$ cat config.mk
export PLATFORM = ihp-sg13g2
export DESIGN_NAME = seg_serial_tx
export DESIGN_NICKNAME = d
export VERILOG_FILES = /design/src/rtl/seg_serial_tx.sv
export SDC_FILE = /design/constraint.sdc
export NUM_CORES = 1
export LEC_CHECK = 0
export ABC_CLOCK_PERIOD_IN_PS = 1440
export BUFFER_PORTS_ARGS = -buffer_cell sg13g2_buf_2
export CORE_ASPECT_RATIO = 0.7
export CORE_MARGIN = 18
export CORE_UTILIZATION = 30
export DETAILED_ROUTE_END_ITERATION = 16
export SKIP_LAST_GASP = 1
export SLEW_MARGIN = 20
export SYNTH_ARGS = -nofsm -noshare
export SYNTH_HDL_FRONTEND = slang
export SYNTH_SLANG_ARGS = --single-unit
$ cat constraint.sdc
create_clock -name clk -period 1.44 [get_ports clk]
set_input_delay 0.072 -clock clk [delete_from_list [all_inputs] [get_ports clk]]
set_output_delay 0.072 -clock clk [all_outputs]
set_load 0.005 [all_outputs]
$ cat src/rtl/seg_serial_tx.sv
`timescale 1ns/1ps
`default_nettype none
// ============================================================================
// Module      : seg_serial_tx
// Description : Shifts a segment-pattern frame MSB-first into the display's
//               cascaded shift registers, then strobes the latch enable.
//               Optional build macro SEG_AUTO_REFRESH_EN resends automatically
//               whenever the input frame differs from the last one sent.
// Revision    : 1.0 - initial release
// ============================================================================
module seg_serial_tx #(
    parameter int WIDTH = 64,
    parameter int DIV   = 4,
    parameter int CW    = 16
) (
    input  logic             clk,
    input  logic             rstn,
    input  logic             start,
    input  logic [WIDTH-1:0] data,
    output logic             busy,
    output logic             done,
    output logic             seg_clk,
    output logic             seg_dt,
    output logic             seg_pen,
    output logic             seg_clr_n
);

    localparam int              BW         = (WIDTH > 1) ? $clog2(WIDTH) : 1;
    localparam logic [CW-1:0]   c_div_max  = CW'(DIV - 1);
    localparam logic [BW-1:0]   c_last_bit = BW'(WIDTH - 1);

    typedef enum logic [2:0] {
        IDLE     = 3'd0,
        SHIFT_LO = 3'd1,
        SHIFT_HI = 3'd2,
        LATCH    = 3'd3,
        DONE     = 3'd4
    } state_t;

    state_t           r_state;
    state_t           w_next;
    logic [WIDTH-1:0] r_shift;
    logic [WIDTH-1:0] w_shift_nxt;
    logic [BW-1:0]    r_bit;
    logic [BW-1:0]    w_bit_nxt;
    logic [CW-1:0]    r_div;
    logic [CW-1:0]    w_div_nxt;
    logic             w_div_end;
    logic             r_dt;
    logic             w_dt_nxt;
    logic             w_go;
    logic             r_busy;
    logic             r_done;
    logic             r_clk;
    logic             r_pen;
    logic             r_clr_n;

`ifdef SEG_AUTO_REFRESH_EN
    logic [WIDTH-1:0] r_last;

    assign w_go = start || (data != r_last);

    always_ff @(posedge clk or negedge rstn) begin
        if (!rstn) begin
            r_last <= '0;
        end else if (r_state == IDLE && w_go) begin
            r_last <= data;
        end
    end
`else
    assign w_go = start;
`endif

    always_comb begin
        w_next      = r_state;
        w_shift_nxt = r_shift;
        w_bit_nxt   = r_bit;
        w_dt_nxt    = r_dt;
        w_div_end   = (r_div == c_div_max);
        w_div_nxt   = w_div_end ? '0 : r_div + CW'(1);
        case (r_state)
            IDLE: begin
                w_div_nxt = '0;
                if (w_go) begin
                    w_next      = SHIFT_LO;
                    w_shift_nxt = data;
                    w_bit_nxt   = '0;
                    w_dt_nxt    = data[WIDTH-1];
                end
            end
            SHIFT_LO: begin
                if (w_div_end) begin
                    w_next = SHIFT_HI;
                end
            end
            SHIFT_HI: begin
                if (w_div_end) begin
                    w_shift_nxt = r_shift << 1;
                    if (r_bit == c_last_bit) begin
                        // last bit stays on the line through the latch pulse
                        w_next = LATCH;
                    end else begin
                        w_bit_nxt = r_bit + BW'(1);
                        w_dt_nxt  = r_shift[WIDTH-2];
                        w_next    = SHIFT_LO;
                    end
                end
            end
            LATCH: begin
                if (w_div_end) begin
                    w_next = DONE;
                end
            end
            DONE: begin
                w_div_nxt = '0;
                w_next    = IDLE;
            end
            default: begin
                w_div_nxt = '0;
                w_next    = IDLE;
            end
        endcase
    end

    // Outputs are registered from the next state so they align with it.
    always_ff @(posedge clk or negedge rstn) begin
        if (!rstn) begin
            r_state <= IDLE;
            r_shift <= '0;
            r_bit   <= '0;
            r_div   <= '0;
            r_dt    <= 1'b0;
            r_busy  <= 1'b0;
            r_done  <= 1'b0;
            r_clk   <= 1'b0;
            r_pen   <= 1'b0;
            r_clr_n <= 1'b0;
        end else begin
            r_state <= w_next;
            r_shift <= w_shift_nxt;
            r_bit   <= w_bit_nxt;
            r_div   <= w_div_nxt;
            r_dt    <= w_dt_nxt;
            r_busy  <= (w_next != IDLE);
            r_done  <= (r_state == DONE);
            r_clk   <= (w_next == SHIFT_HI);
            r_pen   <= (w_next == LATCH);
            r_clr_n <= 1'b1;
        end
    end

    assign busy      = r_busy;
    assign done      = r_done;
    assign seg_clk   = r_clk;
    assign seg_dt    = r_dt;
    assign seg_pen   = r_pen;
    assign seg_clr_n = r_clr_n;

endmodule
`default_nettype wire

# Word-level counts from Yosys, hierarchy flattened
# Index checks and enable logic that the tools add are counted.
word_totals:
  ff_bits: 94
  input_bits: 67
  output_inout_bits: 6
  wordCells: 48
op_classes:
  eq_ne: 11
  n_addsub: 2
  muxes: 19
  reduce_logical: 6
ops:
  columns: ["operator", "n"]
  rows:
  - ["$mux W63", 2]
  - ["$pmux W63 S2", 1]
  - ["$mux W16", 2]
  - ["$mux W6", 3]
  - ["$add A16 B1 Y16 const B", 1]
  - ["$eq A16 B2 Y1 const B", 1]
  - ["$eq A3 B2 Y1 const B", 4]
  - ["$mux W3", 4]
  - ["$pmux W3 S4", 1]
  - ["$pmux W6 S2", 1]
  - ["$add A6 B1 Y6 const B", 1]
  - ["$eq A6 B6 Y1 const B", 1]
  - ["$ne A2 B2 Y1 const B", 3]
  - ["$reduce_and A4 Y1", 1]
  - ["$eq A3 B1 Y1 const B", 1]
  - ["$eq A3 B3 Y1 const B", 1]
  - ["$logic_not A3 Y1", 1]
  - ["$mux W1", 3]
  - ["$reduce_and A3 Y1", 1]
  - ["$reduce_bool A3 Y1", 1]
  - ["$reduce_or A3 Y1", 1]
  - ["$mux W2", 1]
  - ["$pmux W1 S2", 1]
  - ["$reduce_bool A2 Y1", 1]

# Logic depth before layout (Yosys ltp)
# Gate-level depths: netlist of the first run.
depth:
  ltp_word: 5
  ltp_mapped: 8
  ltp_nobuf: 4

# Worst setup path before layout of the first run
# No wires, ideal clock.
synth_timing:
  path_kind: "register to register"
  start: "register r_div[5]"
  end: "register r_state[2]"
  required_ns: 1.322
  n_path_buf: 3
  t_arrival_ns: 1.187
  synth_period_minus_slack_ns: 1.305
  setup_slack_ns: 0.135
  setup_time_ns: 0.118
  path_stages_with_launch: 8
  path_cell_list: "dfrbpq_1 or4_1 or4_2 buf_2 nor2_2 buf_8 buf_8 and3_1"
synth_between:
  elab_chain_cells: 3
  word_cells_on_any_way: 5
  classes_between: "eq/ne (1); mux (4)"
synth_rtl:
  columns: ["item", "line", "text"]
  rows:
  - ["from (decl)", "46", "logic [CW-1:0] r_div;"]
  - ["from (signal assigned)", "142", "r_div <= w_div_nxt;"]
  - ["$eq A16 B2 Y1 (*)", "79", "w_div_end = (r_div == c_div_max);"]
  - ["$mux W3, on equally long branches", "110, 92, 97", null]
  - ["$pmux W3 S4 (*)", "81", "case (r_state)"]
  - ["named net w_next[2]", "41", "state_t w_next;"]
  - ["to (signal assigned)", "139", "r_state <= w_next;"]
  - ["to (decl)", "40", "state_t r_state;"]
# The timed path passes the listed nets; every way through them passes the cells marked *.
# A chain may end at the register's enable or synchronous reset.

# Worst setup path in the final report of the first run
layout_timing:
  start: "register r_div[15]"
  end: "register r_bit[1]"
layout_between:
  elab_chain_cells: 3
layout_rtl:
  columns: ["item", "line", "text"]
  rows:
  - ["$eq A16 B2 Y1", "79", null]
  - ["$ne A2 B2 Y1 (no line)", null, null]
  - ["$reduce_and A4 Y1 (no line)", null, null]
  - ["to (signal assigned)", "141", "r_bit <= w_bit_nxt;"]
  - ["to (decl)", "44", "logic [BW-1:0] r_bit;"]
# No other way between the ends.

==> results.py, run 1 <==
metrics = {
    "yosys": {
        "synth.avg_cell_area_sq_um": 17.45,
        "ys_seq_area_share_pct": 50.36,
        "synth_top_area_share_pct": 50.36,
        "synth.distinct_cells": 35,
        "synth_common_cells": "nor2_1, dfrbpq_1, a221oi_1",
        "netlist_area_sq_um": 9145,
        "yosysMostFrequentCell": "nor2_1",
        "syn_inst": 524,
        "netlist_top_cells_area": "dfrbpq_1, nor2_1, a221oi_1, buf_8, nand4_1",
        "synth-main-ff-cell": "dfrbpq_1",
        "syn_nets": 591,
        "yosysTopAreaCell": "dfrbpq_1",
        "ys.warnings.count": 1,
        "ys_ff_latch": 94,
    },
    "placed_design": {
        "dpl.cell_count": 636,
        "hpwl_mm": 13.50,
        "placed_area_sq_um": 9616,
        "portBuffers": 72,
        "gp_congestion": 0.5049,
    },
    "critical_path": {
        "path_cells": "or4_1, or4_2, buf_1, nor4_1, mux2_1",
        "slowest_stage": "or4_2",
        "cp-start-kind": "flip-flop",
        "critPathBufInv": 1,
        "path_delay_family": "simple AND/OR/NAND/NOR gates",
        "crit_required_ns": 1.62,
        "end_kind": "flip-flop",
        "crit_fanout": 8,
        "cp.arrival_ns": 1.52,
        "slowest_delay_ns": 0.25,
        "crit_type": "flip-flop to flip-flop",
    },
    "detailed_routing": {
        "wl_per_cell_microns": 25.30,
        "vias": 4360,
        "wl_mm": 18.14,
        "vias_per_cell": 6.081,
        "route.detailed.drc": 0,
        "ant_nets": 0,
        "drtIter0Drc": 260,
        "dr.pass1.iters": 4,
    },
    "finish": {
        "finalNonFillerCells": 717,
        "diodes": 0,
        "drive_above_1_share_pct": 17.02,
        "post-route-util_pct": 38.15,
        "area_growth_pct": 24.84,
        "fin_area_sq_um": 11420,
        "fin_nets": 784,
    },
    "grt": {
        "grt.overflow.total": 0,
        "grt_max_degree": 17,
        "antenna_found_initial": 0,
        "gr-usage-all-layers_pct": 5.610,
        "grt_pass1_vias": 4759,
        "grt_pass1_wl_mm": 29.36,
    },
    "timing": {
        "fmax_mhz": 743.2,
        "fanout_violations": 1,
        "relSlewSlack_pct": 87.38,
        "post-route-period-util_pct": 93.43,
        "worst_slew_pin_slew_ns": 0.3165,
        "maxSlewViolCount": 0,
        "fin_skew_ns": 0.003153,
        "setup_violations": 0,
        "setup_tns_ns": 0,
        "hold_viol": 0,
        "rsz0062_at_grt": "no",
        "min_period_ns": 1.345,
    },
    "power_and_ir_drop": {
        "leakagePower_nw": 1235,
        "peakVddDrop_mv": 10.70,
        "fin_total_pwr_mw": 9.428,
        "p_per_area_nw_per_um2": 825.8,
    },
    "floorplanning": {
        "dieArea_sq_um": 44550,
        "fp.dieW_microns": 244.7,
        "core_area_sq_um": 29920,
        "ioPinCount": 73,
        "num_rows": 38,
        "taps": 0,
        "die_h_microns": 182.1,
        "start_util_pct": 30.56,
    },
    "clock_tree": {
        "cts.sinks": 94,
        "clock_latency_ns": 0.29,
        "cts_tree": "built",
        "clockBufferDepth": 2,
        "numCtsBuffers": 17,
        "h-tree-depth": 4,
        "cts-root-buf": "buf_8",
        "clkTransAtPathRegs_ns": 0.03,
    },
    "job": {
        "cap_violations": 0,
    },
    "run_status": {
        "outcome": "finished, violations left",
        "violations": "fanout limit",
    },
    "worst_hold_path": {
        "min_path_type": "input port to flip-flop",
    },
}
[worst reg2reg max path, delay by kind of cell, from the launching register on]
| family | cells | stage delay (ns) |
|---|---|---|
| AND/OR/NAND/NOR | 3 | 0.68 |
| multiplexers | 1 | 0.20 |
| flip-flops | 1 | 0.19 |
| buffers and inverters | 1 | 0.16 |
[sequential cells by signal, indices dropped and copies added, names as in the netlist]
signal     flops
r_state        3
r_shift       63
busy           1
seg_pen        1
done           1
seg_dt         1
r_div         16
seg_clr_n      1
seg_clk        1
r_bit          6
[metrics by stage]
stage / setup slack, ns / hold WS [ns]
after floorplan: 0.1353 / 0.1676
after global placement: 0.1141 / 0.2622
after detailed placement: 0.06823 / 0.2580
after CTS: 0.06024 / 0.001269
after global routing: 0.01232 / 0.006698
final: 0.09455 / 0.01097
[what timing repair did]
action | in CTS | in global routing
hold endpoints to repair | 62 | 0
hold buffers | 62 | 0
resized for setup | 0 | 3
endpoints found under the setup margin | 0 | 18
setup buffers | 0 | 0
[logic make-up after synthesis]
kind of cell,after synthesis,share of synthesized area [%]
buffers and inverters,60,11.21
AND/OR/NAND/NOR,272,23.95
flip-flops,94,50.36
multiplexers,1,0.1984
XOR/XNOR,11,1.746
other,1,0.07937
AO/OA/AOI/OAI,85,12.46
[power by group]
group	internal, mW	switching, mW
clock network	1.67	0.773
registers	4.75	0.347
logic	0.891	1.01
total	7.30	2.13
[layer usage]
layer	wire length, microns	vias up	track usage, %
Metal1	-	2295	-
Metal2	9099	1992	12.72
Metal3	8630	73	9.834
Metal4	409	0	0.1354
Metal5	0	-	0
[placed cells by master, fill, tap and decap left out, types with 3 or more instances in the layout]
| cell type | instances |
|---|---|
| buf_4 | 8 |
| nor3_1 | 5 |
| xnor2_1 | 3 |
| nand2_1 | 6 |
| dfrbpq_1 | 94 |
| buf_2 | 86 |
| buf_8 | 4 |
| buf_1 | 67 |
| a221oi_1 | 67 |
| buf_16 | 16 |
| nand3_1 | 11 |
| dlygate4sd3_1 | 62 |
| o21ai_1 | 9 |
| xor2_1 | 8 |
| nor4_2 | 3 |
| inv_1 | 10 |
| a21oi_1 | 8 |
| nor4_1 | 5 |
| or4_1 | 3 |
| nand4_1 | 11 |
| and2_1 | 4 |
| and3_1 | 3 |
| nor2_1 | 208 |
[final timing paths]
check                                               end  slack, ns  depth (start not counted)                   start
worst max-delay path               r_bit[1]$_DFFE_PN0P_       0.09                          5     r_div[15]$_DFF_PN0_
worst min-delay path            r_shift[25]$_DFFE_PN0P_       0.01                          3                data[25]
worst max register to register     r_bit[1]$_DFFE_PN0P_       0.09                          5     r_div[15]$_DFF_PN0_
worst min register to register   r_shift[0]$_DFFE_PN0P_       0.31                          2  r_shift[0]$_DFFE_PN0P_
max in group asynchronous       r_shift[28]$_DFFE_PN0P_       0.92                          3                    rstn
min in group asynchronous        r_shift[6]$_DFFE_PN0P_       0.02                          1                    rstn
[layout make-up]
class,instances,area [sq um]
flip-flops and latches,94,4605
fillers,1864,18510
multi-input cells,369,3534
inverters,8,43.55
repair buffers,226,2466
clock inverters,2,10.89
clock buffers,17,749.3
tie cells,1,7.258
No activity file was read; power rests on OpenSTA's default activity.
==> run 2: changes to the inputs <==
Settings changed: CELL_PAD_IN_SITES_DETAIL_PLACEMENT set to 1, CELL_PAD_IN_SITES_GLOBAL_PLACEMENT set to 1, PLACE_DENSITY_LB_ADDON set to 0.1.
==> run 2 against run 1 <==
Net effect:
- the flow still finishes with violations (fanout limit)
- highest routed layer unchanged
- maximum frequency grew 0.78%
- setup slack improved by 0.010 ns
- power grew 1.7%
- final cell count up 2.2%
- register-to-register slack is essentially flat
==> results.py, run 2 (synthesis gave the netlist of run 1 again) <==
metrics = {
    "detailed_routing": {
        "ant_nets": 0,
        "drtIter0Drc": 184,
        "vias_per_cell": 5.879,
        "route.detailed.drc": 0,
        "vias": 4309,
        "wl_mm": 19.96,
        "dr.pass1.iters": 4,
        "wl_per_cell_microns": 27.23,
    },
    "placed_design": {
        "gp_congestion": 0.4924,
        "placed_area_sq_um": 9832,
        "post-place-ws_ns": -0.04587,
        "hpwl_mm": 15.20,
        "portBuffers": 72,
    },
    "finish": {
        "seq_area_sq_um": 4605,
        "multi_input_area_sq_um": 3529,
        "final_cell_mix": "nor2_1, buf_2, dfrbpq_1, a221oi_1, buf_1",
        "largest_register_ffs": 63,
        "fin_area_sq_um": 11690,
        "diodes": 0,
        "top_register": "r_shift",
        "nFillCells": 2043,
        "area_growth_pct": 27.82,
        "top_regs": "r_shift: 63 flops, r_div: 16 flops, r_bit: 6 flops",
        "mostFrequentLayoutCell": "nor2_1",
        "drive_above_1_share_pct": 18.69,
        "fin_nets": 800,
    },
    "clock_tree": {
        "cts_tree": "built",
        "cts-root-buf": "buf_8",
        "numCtsBuffers": 17,
        "cts.sinks": 94,
        "clock_latency_ns": 0.30,
        "clockBufferDepth": 2,
        "h-tree-depth": 4,
        "clkTransAtPathRegs_ns": 0.03,
    },
    "critical_path": {
        "crit_type": "flip-flop to flip-flop",
        "r2r_slack_ns": 0.10,
        "rr_startpoint": "r_div[15]$_DFF_PN0_",
        "cp-startpoint": "r_div[15]$_DFF_PN0_",
        "cp.arrival_ns": 1.50,
        "cp-start-kind": "flip-flop",
        "crit_required_ns": 1.60,
        "crit_fanout": 8,
        "end_kind": "flip-flop",
        "reg2regPathDepth": 6,
        "crit_end": "r_shift[50]$_DFFE_PN0P_",
        "reg2reg_to": "r_shift[50]$_DFFE_PN0P_",
    },
    "floorplanning": {
        "num_rows": 38,
        "taps": 0,
        "ioPinCount": 73,
        "fp.dieW_microns": 244.7,
        "start_util_pct": 30.56,
        "die_h_microns": 182.1,
        "core_area_sq_um": 29920,
        "dieArea_sq_um": 44550,
    },
    "timing": {
        "relSlewSlack_pct": 85.02,
        "setup_violations": 0,
        "fmax_mhz": 749.0,
        "fanout_violations": 1,
        "maxSlewViolCount": 0,
        "hold_viol": 0,
        "fin_skew_ns": 0.01061,
        "worst_slew_pin_slew_ns": 0.3756,
        "setup_slack_ns": 0.1050,
        "min_period_ns": 1.335,
        "post-route-period-util_pct": 92.71,
        "rsz0062_at_grt": "no",
    },
    "power_and_ir_drop": {
        "p_per_area_nw_per_um2": 820.4,
        "leakagePower_nw": 1165,
        "peakVddDrop_mv": 9.057,
        "fin_total_pwr_mw": 9.589,
    },
    "grt": {
        "grt_pass1_vias": 4990,
        "grt_pass1_wl_mm": 32.22,
        "antenna_found_initial": 0,
        "gr-usage-all-layers_pct": 6.187,
        "grt_max_degree": 17,
        "grt.overflow.total": 0,
    },
    "run_status": {
        "violations": "fanout limit",
        "outcome": "finished, violations left",
    },
    "worst_hold_path": {
        "min_path_type": "input port to flip-flop",
    },
    "job": {
        "cap_violations": 0,
    },
}
## run 2: cell count changes in the layout (fill, tap and decap cells not counted), sizes merged
| cell | previous run | this run |
|---|---|---|
| buf | 181 | 195 |
| dlygate4sd3 | 62 | 64 |
## run 2: critical path: stages, from the launching register on
cell      delay (ns)
dfrbpq_1        0.18
or4_1           0.23
or4_2           0.26
nor2_2          0.09
buf_2           0.14
buf_1           0.18
a221oi_1        0.12
## run 2: metrics by stage
step,utilization [%],std cells,hold slack (ns),TNS [ns]
after floorplan,-,524,0.1676,0
after global placement,32.86,648,0.2596,0
after detailed placement,32.86,648,0.2559,-0.4822
after CTS,38.93,731,0.001685,0
after global routing,39.06,733,0.0003206,0
final,39.06,733,0.009537,0
## run 2: final cells by class
class	count	area share (%)
tie cells	1	0.06209
flip-flops and latches	94	39.40
clock inverters	2	0.09314
multi-input cells	369	30.19
inverters	8	0.3726
repair buffers	242	23.47
clock buffers	17	6.411
## run 2: how the worst min path moves through the flow
| stage | to | startpoint | cells past startpoint |
|---|---|---|---|
| 6_report | r_shift[27]$_DFFE_PN0P_ | data[27] | 3 |
| 3_3_place_gp | r_shift[7]$_DFFE_PN0P_ | data[7] | 3 |
| 4_1_cts | r_shift[27]$_DFFE_PN0P_ | data[27] | 3 |
| 5_1_grt | r_bit[2]$_DFFE_PN0P_ | rstn | 1 |
| 2_1_floorplan | busy$_DFF_PN0_ | rstn | 0 |
| 3_5_place_dp | r_shift[0]$_DFFE_PN0P_ | data[0] | 3 |
## run 2: per-layer routing
metal / track usage [%] / vias up / routed length (microns)
Metal5: 0 / - / 0
Metal4: 0 / 0 / 135
Metal3: 11.13 / 20 / 9523
Metal2: 13.83 / 1955 / 10300
Metal1: - / 2334 / -
## run 2: power breakdown
part           switching [mW]  internal (mW)
sequential              0.331           4.74
clock                   0.801           1.67
combinational            1.06          0.991
## run 2: what timing repair did
action,CTS,global route
gates resized for setup,1,5
pin swaps,0,3
hold endpoints to repair,64,0
setup buffers,0,2
hold buffers,64,0
setup endpoints to repair,34,58
==> run 3: changes to the inputs <==
==> constraint.sdc (replaced) <==
create_clock -name clk -period 1.44 [get_ports clk]
set_input_delay 0.36 -clock clk [delete_from_list [all_inputs] [get_ports clk]]
set_output_delay 0.36 -clock clk [all_outputs]
set_load 0.005 [all_outputs]
==> run 3 against run 2 <==
Net effect:
- the run still ends with fanout limit unresolved
- via count is 3.9% lower
- critical path depth unchanged
- combinational power fell by 8%
- cell area down 9.7%
- power down 1.8%
- maximum frequency decreased by 0.56%
- global-route usage decreased by 0.082 points
- core utilization fell by 3.8 points
- clock skew is 0.0055 ns lower
- non-clock buffer count shrank 65
- sequential share of layout area grew 4.2 points
- register-to-register slack is essentially flat
- highest routed layer unchanged
==> results.py, run 3 (synthesis gave the netlist of run 1 again) <==
metrics = {
    "critical_path": {
        "end_kind": "flip-flop",
        "crit_end": "r_shift[47]$_DFFE_PN0P_",
        "reg2reg_to": "r_shift[47]$_DFFE_PN0P_",
        "rr_startpoint": "r_div[14]$_DFF_PN0_",
        "crit_type": "flip-flop to flip-flop",
        "cp-startpoint": "r_div[14]$_DFF_PN0_",
        "r2r_slack_ns": 0.1,
        "cp.arrival_ns": 1.51,
        "reg2regPathDepth": 6,
        "crit_required_ns": 1.60,
        "cp-start-kind": "flip-flop",
        "crit_fanout": 8,
    },
    "floorplanning": {
        "fp.dieW_microns": 244.7,
        "taps": 0,
        "num_rows": 38,
        "die_h_microns": 182.1,
        "start_util_pct": 30.56,
        "dieArea_sq_um": 44550,
        "ioPinCount": 73,
        "core_area_sq_um": 29920,
    },
    "run_status": {
        "outcome": "finished, violations left",
        "violations": "fanout limit",
    },
    "finish": {
        "post-route-util_pct": 35.29,
        "finalNonFillerCells": 668,
        "fin_nets": 735,
        "drive_above_1_share_pct": 20.21,
        "top_regs": "r_shift: 63 flops, r_div: 16 flops, r_bit: 6 flops",
        "final_cell_mix": "nor2_1, buf_2, dfrbpq_1, a221oi_1, buf_1",
        "diodes": 0,
        "mostFrequentLayoutCell": "nor2_1",
        "top_register": "r_shift",
        "nFillCells": 2117,
        "largest_register_ffs": 63,
        "area_growth_pct": 15.48,
    },
    "placed_design": {
        "portBuffers": 72,
        "hpwl_mm": 15.38,
        "gp_congestion": 0.4865,
        "dpl.cell_count": 646,
        "post-place-ws_ns": -0.07111,
    },
    "timing": {
        "whs_ns": 0.2340,
        "setup_slack_ns": 0.09740,
        "worst_slew_pin_slew_ns": 0.3167,
        "fanout_violations": 1,
        "hold_viol": 0,
        "rsz0062_at_grt": "no",
        "setup_violations": 0,
        "fin_skew_ns": 0.005099,
        "post-route-period-util_pct": 93.24,
        "relSlewSlack_pct": 87.37,
        "fmax_mhz": 744.8,
        "min_period_ns": 1.343,
        "maxSlewViolCount": 0,
    },
    "clock_tree": {
        "cts_tree": "built",
        "clock_latency_ns": 0.30,
        "cts.sinks": 94,
        "h-tree-depth": 4,
        "cts-root-buf": "buf_8",
        "numCtsBuffers": 17,
        "clockBufferDepth": 2,
        "clkTransAtPathRegs_ns": 0.03,
    },
    "power_and_ir_drop": {
        "peakVddDrop_mv": 8.092,
        "pwr-share-comb_pct": 20.0,
        "leakagePower_nw": 1214,
        "fin_total_pwr_mw": 9.417,
        "p_per_area_nw_per_um2": 891.8,
        "p_int_mw": 7.243,
        "p_sw_mw": 2.173,
        "seqPwrFrac_pct": 53.8,
        "p_sw_share_pct": 23.07,
        "clockPowerShare_pct": 26.2,
    },
    "job": {
        "cap_violations": 0,
    },
    "detailed_routing": {
        "vias": 4143,
        "wl_per_cell_microns": 29.52,
        "dr.pass1.iters": 4,
        "route.detailed.drc": 0,
        "drtIter0Drc": 170,
        "vias_per_cell": 6.202,
        "ant_nets": 0,
        "wl_mm": 19.72,
    },
    "grt": {
        "antenna_found_initial": 0,
        "grt.overflow.total": 0,
        "gr-usage-all-layers_pct": 6.105,
        "grt_pass1_wl_mm": 31.82,
        "grt_max_degree": 17,
        "grt_pass1_vias": 4777,
    },
    "worst_hold_path": {
        "min_path_type": "input port to flip-flop",
    },
}
run 3: cell count changes in the layout (fill, tap and decap cells not counted), sizes merged:
cell | previous run | this run
buf | 195 | 194
dlygate4sd3 | 64 | 0
run 3: layout make-up:
| class | count | area [sq um] | area share (%) |
|---|---|---|---|
| tie cells | 1 | 7.258 | 0.06873 |
| clock inverters | 2 | 10.89 | 0.1031 |
| flip-flops and latches | 94 | 4609 | 43.64 |
| inverters | 8 | 43.55 | 0.4124 |
| repair buffers | 177 | 1622 | 15.36 |
| multi-input cells | 369 | 3518 | 33.32 |
| clock buffers | 17 | 749.3 | 7.096 |
run 3: critical path, cell delays in order (launching register included):
cell      delay [ns]
dfrbpq_1        0.19
or4_1           0.23
or4_2           0.31
nor2_2          0.13
buf_8           0.12
buf_2           0.13
a221oi_1        0.11
run 3: worst min path at each step:
stage,start,to,cells after the start
2_1_floorplan,r_shift[0]$_DFFE_PN0P_,r_shift[0]$_DFFE_PN0P_,2
3_3_place_gp,r_shift[0]$_DFFE_PN0P_,r_shift[0]$_DFFE_PN0P_,2
3_5_place_dp,r_shift[0]$_DFFE_PN0P_,r_shift[0]$_DFFE_PN0P_,2
4_1_cts,data[0],r_shift[0]$_DFFE_PN0P_,3
5_1_grt,data[0],r_shift[0]$_DFFE_PN0P_,3
6_report,data[0],r_shift[0]$_DFFE_PN0P_,3
run 3: per-stage QoR:
step	area, sq um	TNS [ns]
final	10560	0
after global routing	10560	0
after CTS	10490	0
after detailed placement	9722	-0.3966
after global placement	9722	-0.2215
after floorplan	9145	0
run 3: repair_timing:
action / CTS / global route
resized for setup: 1 / 13
hold endpoints to repair: 0 / 0
cloned: 0 / 0
hold buffers: 0 / 0
pin swaps: 0 / 5
setup endpoints to repair: 37 / 59
setup buffers: 0 / 3
run 3: power by group through the flow:
stage	sequential, mW	combinational (mW)	clock [mW]
after floorplan	4.99	1.55	0
after global placement	5.09	1.83	0
after detailed placement	5.10	1.89	0
after CTS	5.07	1.90	2.52
after global routing	5.14	2.17	2.62
final	5.07	1.88	2.47
run 3: layer usage:
| layer | routed length, microns | part of all wire, % | vias to the layer above | GRT usage [%] |
|---|---|---|---|---|
| Metal5 | 0 | 0 | - | 0 |
| Metal3 | 9487 | 48 | 30 | 11.02 |
| Metal1 | - | - | 2202 | - |
| Metal4 | 105 | 0.53 | 0 | 0 |
| Metal2 | 10130 | 51 | 1911 | 13.60 |
